### src/rtl/alu_arb_pkg.sv
`default_nettype none
// ============================================================================
//  Module   : alu_arb_pkg
//  Purpose  : Op codes, sequencer state encoding and op legality for alu_arbiter.
//             ALU_ARB_MUL_EN makes op 0011 (MUL) legal.
//  Revision : 1.0  initial release
// ============================================================================
package alu_arb_pkg;

   localparam logic [3:0] OP_AND = 4'b0000;
   localparam logic [3:0] OP_OR  = 4'b0001;
   localparam logic [3:0] OP_ADD = 4'b0010;
   localparam logic [3:0] OP_MUL = 4'b0011;
   localparam logic [3:0] OP_XOR = 4'b0101;
   localparam logic [3:0] OP_SUB = 4'b0110;
   localparam logic [3:0] OP_SLT = 4'b0111;

   localparam logic [1:0] IDLE = 2'd0;
   localparam logic [1:0] EXEC = 2'd1;
   localparam logic [1:0] MUL  = 2'd2;
   localparam logic [1:0] RESP = 2'd3;

   function automatic logic op_is_legal(input logic [3:0] op);
      case (op)
         OP_AND, OP_OR, OP_ADD, OP_XOR, OP_SUB, OP_SLT: op_is_legal = 1'b1;
`ifdef ALU_ARB_MUL_EN
         OP_MUL:                                        op_is_legal = 1'b1;
`endif
         default:                                       op_is_legal = 1'b0;
      endcase
   endfunction

endpackage
`default_nettype wire

### src/rtl/rr_arb2.sv
`default_nettype none
// ============================================================================
//  Module   : rr_arb2
//  Purpose  : Two-way round-robin grant; the last-granted pointer moves on accept.
//  Revision : 1.0  initial release
// ============================================================================
module rr_arb2 #(
   parameter bit RST_GRANT = 1'b1
) (
   input  logic       clk,
   input  logic       rst_n,
   input  logic       en,
   input  logic [1:0] req,
   input  logic       accept,
   output logic [1:0] grant
);

   logic r_last;

   // On a tie the requester that did not win last time goes first.
   always_comb begin
      grant = 2'b00;
      if (en) begin
         case (req)
            2'b01:   grant = 2'b01;
            2'b10:   grant = 2'b10;
            2'b11:   grant = r_last ? 2'b01 : 2'b10;
            default: grant = 2'b00;
         endcase
      end
   end

   always_ff @(posedge clk) begin
      if (!rst_n) begin
         r_last <= RST_GRANT;
      end else if (accept) begin
         r_last <= grant[1];
      end
   end

endmodule
`default_nettype wire

### src/rtl/alu_arbiter.sv
`default_nettype none
// ============================================================================
//  Module   : alu_arbiter
//  Purpose  : Shares one combinational ALU between two requesters with a
//             round-robin valid/ready front end. ALU_ARB_MUL_EN adds shift-add MUL.
//  Revision : 1.0  initial release
// ============================================================================
module alu_arbiter
   import alu_arb_pkg::*;
#(
   parameter int W         = 8,
   parameter bit RST_GRANT = 1'b1
) (
   input  logic         clk,
   input  logic         rst_n,
   input  logic         req0_valid,
   output logic         req0_ready,
   input  logic [3:0]   req0_op,
   input  logic [W-1:0] req0_a,
   input  logic [W-1:0] req0_b,
   input  logic         req1_valid,
   output logic         req1_ready,
   input  logic [3:0]   req1_op,
   input  logic [W-1:0] req1_a,
   input  logic [W-1:0] req1_b,
   output logic         rsp0_valid,
   output logic         rsp1_valid,
   output logic [W-1:0] rsp_data,
   output logic         rsp_zero,
   output logic         rsp_err,
   output logic [W-1:0] alu_reg_1,
   output logic [W-1:0] alu_reg_2,
   output logic [3:0]   alu_cont,
   input  logic [W-1:0] alu_out,
   input  logic         alu_zero
);

   logic [1:0]   r_state;
   logic [3:0]   r_op;
   logic [W-1:0] r_a;
   logic [W-1:0] r_b;
   logic         r_id;
   logic [W-1:0] r_data;
   logic         r_zero;
   logic         r_err;

`ifdef ALU_ARB_MUL_EN
   localparam int c_CNT_W = $clog2(W);
   logic [c_CNT_W-1:0] r_cnt;
`endif

   logic         w_en;
   logic [1:0]   w_grant;
   logic         w_acc0;
   logic         w_acc1;
   logic         w_accept;
   logic [3:0]   w_sel_op;
   logic [W-1:0] w_sel_a;
   logic [W-1:0] w_sel_b;
   logic         w_legal;
   logic         w_resp;

   // Ready is withheld while reset is asserted so nothing is accepted then.
   assign w_en = rst_n && (r_state == IDLE);

   rr_arb2 #(
      .RST_GRANT (RST_GRANT)
   ) u_rr_arb2 (
      .clk    (clk),
      .rst_n  (rst_n),
      .en     (w_en),
      .req    ({req1_valid, req0_valid}),
      .accept (w_accept),
      .grant  (w_grant)
   );

   assign req0_ready = w_grant[0];
   assign req1_ready = w_grant[1];
   assign w_acc0     = req0_valid && req0_ready;
   assign w_acc1     = req1_valid && req1_ready;
   assign w_accept   = w_acc0 || w_acc1;

   assign w_sel_op = w_acc1 ? req1_op : req0_op;
   assign w_sel_a  = w_acc1 ? req1_a  : req0_a;
   assign w_sel_b  = w_acc1 ? req1_b  : req0_b;
   assign w_legal  = op_is_legal(w_sel_op);

   always_ff @(posedge clk) begin
      if (!rst_n) begin
         r_state <= IDLE;
         r_op    <= 4'b0000;
         r_a     <= '0;
         r_b     <= '0;
         r_id    <= 1'b0;
         r_data  <= '0;
         r_zero  <= 1'b0;
         r_err   <= 1'b0;
`ifdef ALU_ARB_MUL_EN
         r_cnt   <= '0;
`endif
      end else begin
         case (r_state)
            IDLE: begin
               if (w_accept) begin
                  r_op <= w_sel_op;
                  r_a  <= w_sel_a;
                  r_b  <= w_sel_b;
                  r_id <= w_acc1;
                  // Illegal ops skip the ALU and carry a fixed zero result.
                  if (w_legal) begin
                     r_data <= '0;
                     r_zero <= 1'b0;
                     r_err  <= 1'b0;
`ifdef ALU_ARB_MUL_EN
                     r_cnt   <= '0;
                     r_state <= (w_sel_op == OP_MUL) ? MUL : EXEC;
`else
                     r_state <= EXEC;
`endif
                  end else begin
                     r_data  <= '0;
                     r_zero  <= 1'b1;
                     r_err   <= 1'b1;
                     r_state <= RESP;
                  end
               end
            end
            EXEC: begin
               r_data  <= alu_out;
               r_zero  <= alu_zero;
               r_state <= RESP;
            end
`ifdef ALU_ARB_MUL_EN
            MUL: begin
               // r_data is the accumulator; r_a/r_b walk the shifted partial products.
               r_data <= alu_out;
               r_zero <= alu_zero;
               r_a    <= r_a << 1;
               r_b    <= r_b >> 1;
               r_cnt  <= r_cnt + 1'b1;
               if (r_cnt == c_CNT_W'(W - 1)) begin
                  r_state <= RESP;
               end
            end
`endif
            RESP: begin
               r_state <= IDLE;
            end
            default: begin
               r_state <= IDLE;
            end
         endcase
      end
   end

   always_comb begin
      alu_reg_1 = '0;
      alu_reg_2 = '0;
      alu_cont  = 4'b0000;
      case (r_state)
         EXEC: begin
            alu_reg_1 = r_a;
            alu_reg_2 = r_b;
            alu_cont  = r_op;
         end
`ifdef ALU_ARB_MUL_EN
         MUL: begin
            alu_reg_1 = r_data;
            alu_reg_2 = r_b[0] ? r_a : '0;
            alu_cont  = OP_ADD;
         end
`endif
         default: begin
            alu_cont = 4'b0000;
         end
      endcase
   end

   assign w_resp     = (r_state == RESP);
   assign rsp0_valid = w_resp && !r_id;
   assign rsp1_valid = w_resp &&  r_id;
   assign rsp_data   = w_resp ? r_data : '0;
   assign rsp_zero   = w_resp && r_zero;
   assign rsp_err    = w_resp && r_err;

endmodule
`default_nettype wire

### config.mk
export PLATFORM = asap7
export DESIGN_NAME = alu_arbiter
export DESIGN_NICKNAME = d
export VERILOG_FILES = /design/src/rtl/alu_arb_pkg.sv /design/src/rtl/rr_arb2.sv /design/src/rtl/alu_arbiter.sv
export SDC_FILE = /design/constraint.sdc
export NUM_CORES = 1
export LEC_CHECK = 0
export BUFFER_PORTS_ARGS = -buffer_cell BUFx2_ASAP7_75t_R
export CAP_MARGIN = 40
export CORE_MARGIN = 0.5
export CORE_UTILIZATION = 45
export CORNER = TC
export DETAILED_ROUTE_END_ITERATION = 6
export HOLD_SLACK_MARGIN = 2.0
export PLACE_DENSITY = 0.87
export SLEW_MARGIN = 20
export SYNTH_ARGS = -nofsm -noshare
export SYNTH_HDL_FRONTEND = slang
export SYNTH_SLANG_ARGS = --single-unit
### constraint.sdc
# times in ps, capacitances in fF
create_clock -name clk -period 265 [get_ports clk]
set_input_delay 13.25 -clock clk [delete_from_list [all_inputs] [get_ports clk]]
set_output_delay 13.25 -clock clk [all_outputs]
set_load 1 [all_outputs]
# Yosys cells after proc, flatten, opt, wreduce, memory -nomap -nowiden
# Cells that the tools add are included.
dict set report classes {
  n_addsub 0
  n_mul 0
  div 0
  magnitude_cmp 0
  eq_ne 11
  shift 0
  n_mux 19
  n_bitwise 0
  reduce_logical 15
}
# cell n
set op_table {}
lappend op_table {{2-to-1 mux 8 bit} 6}
lappend op_table {{case mux 8 bit (2 select lines)} 1}
lappend op_table {{equality test 4 x 3 -> 1 bit, second input constant} 3}
lappend op_table {{2-to-1 mux 2 bit} 4}
lappend op_table {{2-to-1 mux 4 bit} 2}
lappend op_table {{logical AND 1 bit} 7}
lappend op_table {{equality test 2 bit, second input constant} 3}
lappend op_table {{case mux 2 bit (3 select lines)} 1}
lappend op_table {{OR reduction 6 bit} 1}
lappend op_table {{equality test 2 x 1 -> 1 bit, second input constant} 2}
lappend op_table {{equality test 4 x 1 -> 1 bit, second input constant} 1}
lappend op_table {{equality test 4 x 2 -> 1 bit, second input constant} 1}
lappend op_table {{zero test 4 bit} 1}
lappend op_table {{case mux 2 bit (2 select lines)} 1}
lappend op_table {{AND reduction 2 bit} 2}
lappend op_table {{2-to-1 mux 1 bit} 3}
lappend op_table {{zero test 2 bit} 1}
lappend op_table {{inequality test 2 x 1 -> 1 bit, second input constant} 1}
lappend op_table {{case mux 1 bit (2 select lines)} 1}
lappend op_table {{nonzero test 2 bit} 1}
lappend op_table {{zero test 1 bit} 1}
lappend op_table {{logical OR 1 bit} 1}
dict set report word_totals {
  reg_bits 34
  latch_bits 0
  ram_bits 0
  romBits 0
  inputBits 53
  out_inout_bits 34
  elab_cells 54
  mem_count 0
}

# Logic depth before layout (Yosys ltp)
dict set report depth {
  word_depth 11
  ltp_mapped 9
  depth_no_buf 7
}

# By module
# From an unflattened synthesis, not the netlist that was laid out.
dict set report unflattened {
  cells_unflattened 227
  hier_area_um2 27.527
}
# module n_inst cells_per_inst area_each_um2 seq_area_each_um2
set by_module_without_submodules {}
lappend by_module_without_submodules {alu_arbiter 1 219 26.536 9.623}
lappend by_module_without_submodules {rr_arb2 1 8 0.991 0.292}

# Worst setup path before layout
# OpenSTA, ideal clock, no wires.
dict set report synth_path {
  kind {reg2reg}
  from {reg r_state[1]}
  to {reg r_a[0]}
  setup_time_ps 20.1
  t_arrival_ps 250.0
  required_time_ps 244.9
  setup_slack_ps -5.1
  stages_incl_launch_ff 9
  n_path_buf 2
  synth_period_minus_slack_ps 270.1
  path_cell_list {DFFHQNx1 > AND3x1 > OA211x2 > BUFx12f > BUFx12f > NAND2x1 > OA211x2 > INVx1 > OA211x2}
}
dict set report synth_via {
  elab_chain_cells 6
  word_cells_on_any_way 8
  cone_classes {mux (2); reduce/logical (6)}
}
# element line_no
set synth_rtl {}
lappend synth_rtl {{start: declaration} alu_arbiter.sv:38} ;# logic [1:0] r_state;
lappend synth_rtl {{start signal: assignment} alu_arbiter.sv:90} ;# r_state <= IDLE;
lappend synth_rtl {{start signal: assignment} alu_arbiter.sv:118} ;# r_state <= EXEC;
lappend synth_rtl {{start signal: assignment} alu_arbiter.sv:124} ;# r_state <= RESP;
lappend synth_rtl {{zero test 2 bit (*)} {alu_arbiter.sv:64, alu_arbiter.sv:102}}
lappend synth_rtl {{logical AND 1 bit} alu_arbiter.sv:64} ;# assign w_en = rst_n && (r_state == IDLE);
lappend synth_rtl {{2-to-1 mux 2 bit} rr_arb2.sv:23} ;# if (en) begin
lappend synth_rtl {{logical AND 1 bit, on equally long branches} {alu_arbiter.sv:79, alu_arbiter.sv:80}}
lappend synth_rtl {{logical OR 1 bit} alu_arbiter.sv:81} ;# assign w_accept = w_acc0 || w_acc1;
lappend synth_rtl {{AND reduction 2 bit (no source line)} --}
lappend synth_rtl {{end signal: assignment} alu_arbiter.sv:106} ;# r_a <= w_sel_a;
lappend synth_rtl {{end: declaration} alu_arbiter.sv:40} ;# logic [W-1:0] r_a;
# Every way passes the cells marked *; elsewhere a longest branch is shown, timed or not.
# A chain may end at the register's enable or synchronous reset.

# Worst setup path after layout
dict set report layout_path {
  from {reg r_state[0]}
  to {reg r_a[6]}
}
# The elaborated chain is that of the path after synthesis.

==> results.py <==
metrics = {
    "outcome": {
        "run_status": "complete, but fails checks",
        "failing_checks": "setup timing",
    },
    "global_route": {
        "grt_pass1_wl_um": 948,
        "grt_pass1_vias": 2362,
        "gr-total-overflow": 0,
        "track_usage": 0.0951,
        "grt_max_degree": 37,
    },
    "synthesis": {
        "yosys_register_bits": 34,
        "post_synth.cell_area_avg_um2": 0.121,
        "synthesis.nets": 280,
        "distinct_cell_type_count_of_the_synthesized_netlist": 24,
        "synth-adder-area-share": 0,
        "synth_xor_xnor_area_share": 0,
        "synth_warnings": 1,
        "synth.top_cells.by_area": "DFFHQNx1_ASAP7_75t_R (36%), OA211x2_ASAP7_75t_R (17%), NOR2x1_ASAP7_75t_R (11%), NAND2x1_ASAP7_75t_R (7.3%), INVx1_ASAP7_75t_R (5.6%)",
        "synth-compound-area-share": 0.255,
        "synth_area_um2": 27.5,
        "synth_comb_area_leader": "simple AND/OR/NAND/NOR gates",
        "yosys.area_share.simple": 0.259,
        "synthDominantAreaCellType": "DFFHQNx1_ASAP7_75t_R",
        "yosysSeqAreaShare": 0.361,
        "netlist_instances": 227,
        "yosys.area.top_type_share": 0.361,
    },
    "cts": {
        "ctsHtreeMaxLevel": 2,
        "clockRootBuffer": "BUFx2_ASAP7_75t_R",
        "numCtsBuffers": 5,
        "path_clk_slew_ps": 32,
        "clk_latency_ps": 51,
        "cts.path.max_buffers": 2,
        "cts_num_sinks": 34,
        "tritoncts": "done",
    },
    "floorplan": {
        "floorplan.rows": 28,
        "die_area_um2": 77.7,
        "io-pin-count": 87,
        "core_area_um2": 58.4,
        "die_width_um": 8.81,
        "initial_core_util": 0.471,
        "die_height_um": 8.81,
    },
    "setup_path": {
        "cp_data_arrival_time_ps": 305,
        "cp-start-kind": "flop",
        "worstRegToRegCells": 8,
        "category_of_the_worst_setup_path_capture_point": "flop",
        "worst-setup-path-type": "reg2reg",
        "critical_path.max_fanout": 16,
        "cp.required_ps": 304,
    },
    "flow_run": {
        "max_cap_viol_count": 0,
    },
    "final_layout": {
        "antenna_cells": 0,
        "fin_cells": 401,
        "finalNetCount": 397,
        "layout-drive-gt1-share": 0.574,
        "finish.utilization": 0.654,
        "filler_cell_count": 296,
        "areaGrowthSynthToFinish_pct": 39.0,
        "multi_input_area_um2": 14.2,
        "register_area_um2": 9.93,
    },
    "timing": {
        "grt_setup_unrepaired": "true",
        "post-route-worst-setup-slack_ps": -0.798,
        "timing.final.max_slew_violations": 0,
        "setup-violations-final": 1,
        "worst_slew_margin_rel": 0.798,
        "timing.final.hold_violations": 0,
        "layout_min_cycle_time_ps": 266,
        "period_utilization": 1.00,
        "hold_slack_ps": 6.64,
        "tightest_slew_ps": 64.8,
        "timing.clock.skew_ps": 4.50,
        "clock.fmax_ghz": 3.76,
    },
    "power": {
        "vdd_drop_max_v": 0.00245,
        "fin_total_pwr_mw": 0.387,
        "power_per_cell_area_mw_per_mm2": 10100,
        "power_leakage_nw": 35.0,
    },
    "place": {
        "place_hpwl_um": 413,
        "pre_cts_setup_slack_ps": 4.97,
        "placer_s_final_routability_congestion_estimate": 0.495,
        "dpl.cell_count": 361,
        "number_of_port_buffers": 86,
    },
    "routing": {
        "routed_wl_um": 585,
        "post-route-drc-count": 0,
        "routed_wire_length_per_instance_um": 1.46,
        "routed_via_density": 5.99,
        "via_count": 2402,
        "dr.first_iter.drc_count": 54,
        "drt_first_pass_iters": 3,
        "detail-route-antenna-nets": 0,
    },
    "min_path": {
        "min_delay_path_depth": 3,
        "min_path_type": "in2reg",
    },
}
final cells by class:
cell class / count / share of cell area
multi-input combinational: 139 / 0.372
timing repair buffer: 128 / 0.263
sequential: 34 / 0.260
tap: 56 / 0.0427
inverter: 36 / 0.0424
clock buffer: 8 / 0.0198
synthesized netlist by cell type:
cell and number:
OA211x2_ASAP7_75t_R 39, NAND3x2_ASAP7_75t_R 1, BUFx4f_ASAP7_75t_R 1, AO211x2_ASAP7_75t_R 1, BUFx3_ASAP7_75t_R 2, AND3x1_ASAP7_75t_R 4, AO32x1_ASAP7_75t_R 9, OR3x1_ASAP7_75t_R 3
OAI22x1_ASAP7_75t_R 1, AO21x2_ASAP7_75t_R 1, OAI21x1_ASAP7_75t_R 1, INVx4_ASAP7_75t_R 1, DFFHQNx1_ASAP7_75t_R 34, OA21x2_ASAP7_75t_R 3, NAND2x1_ASAP7_75t_R 23, AO21x1_ASAP7_75t_R 4
AO22x2_ASAP7_75t_R 1, BUFx6f_ASAP7_75t_R 1, NOR2x1_ASAP7_75t_R 34, INVx1_ASAP7_75t_R 35, AND2x2_ASAP7_75t_R 11, OR2x2_ASAP7_75t_R 3, BUFx12f_ASAP7_75t_R 2, BUFx2_ASAP7_75t_R 12
power breakdown:
group | switching (mW) | internal [mW] | total, mW
clock | 0.0500 | 0.0454 | 0.0955
sequential | 0.00903 | 0.171 | 0.180
combinational | 0.0482 | 0.0632 | 0.111
total | 0.107 | 0.279 | 0.387
worst paths after layout:
path	from	end	slack [ps]
max	r_state[0]	r_a[6]	-0.8
max reg2reg	r_state[0]	r_a[6]	-0.8
min reg2reg	r_op[3]	r_op[3]	68
min	req1_a[0]	r_a[0]	7
through the flow:
step	area [um2]	TNS (ps)
2_1_floorplan	27.5	0
3_3_place_gp	34.7	0
3_5_place_dp	34.7	0
4_1_cts	37.6	0
5_1_grt	38.2	-99.1
6_report	38.2	-0.798
cell usage in the layout (no fill, tap or decap), types with 2 or more instances in the layout:
| cell | netlist | final |
|---|---|---|
| NAND2x1_ASAP7_75t_R | 23 | 23 |
| OA211x2_ASAP7_75t_R | 39 | 39 |
| NOR2x1_ASAP7_75t_R | 34 | 34 |
| OR3x1_ASAP7_75t_R | 3 | 3 |
| DFFHQNx1_ASAP7_75t_R | 34 | 33 |
| AO32x1_ASAP7_75t_R | 9 | 9 |
| BUFx10_ASAP7_75t_R | 0 | 3 |
| OR2x2_ASAP7_75t_R | 3 | 2 |
| AO21x1_ASAP7_75t_R | 4 | 4 |
| BUFx3_ASAP7_75t_R | 2 | 9 |
| INVx1_ASAP7_75t_R | 35 | 35 |
| BUFx2_ASAP7_75t_R | 12 | 120 |
| OA21x2_ASAP7_75t_R | 3 | 3 |
| AND3x1_ASAP7_75t_R | 4 | 4 |
| AND2x2_ASAP7_75t_R | 11 | 10 |
| BUFx6f_ASAP7_75t_R | 1 | 2 |
kinds of logic (layout without fill, tap and decap cells):
logic type	after synthesis	after routing
compound gates	60	60
buf+inv	54	172
flops	34	34
simple gates	79	79
routing by layer:
metal  vias to the layer above  wire length, um  track usage
M1                         987                -            -
M2                        1199              205        0.198
M3                         155              286        0.186
M4                          61               51       0.0320
M5                           0               42       0.0490
M6                           0                0            0
M7                           -                0            0
worst max-delay path: stages (launching register included):
cell and delay (ps):
DFFHQNx1_ASAP7_75t_R 59, BUFx3_ASAP7_75t_R 24, AND3x1_ASAP7_75t_R 24, OA211x2_ASAP7_75t_R 34, BUFx6f_ASAP7_75t_R 27, NAND2x1_ASAP7_75t_R 11, OA211x2_ASAP7_75t_R 36, INVx1_ASAP7_75t_R 9
OA211x2_ASAP7_75t_R 26
repair_timing:
item	4_1_cts	5_1_grt
endpoints found under the hold margin	25	4
pin swaps	0	6
setup buffers	2	1
gates resized for setup	1	5
hold buffers	25	4
endpoints found under the setup margin	32	53
state kept, by name (all words and copies together), names as in the netlist:
register,flops
r_state,2
r_b,8
r_id,1
r_op,4
r_err,1
r_zero,1
r_data,8
r_a,8
u_rr_arb2.r_last,1
(Power assumes the default switching activity.)
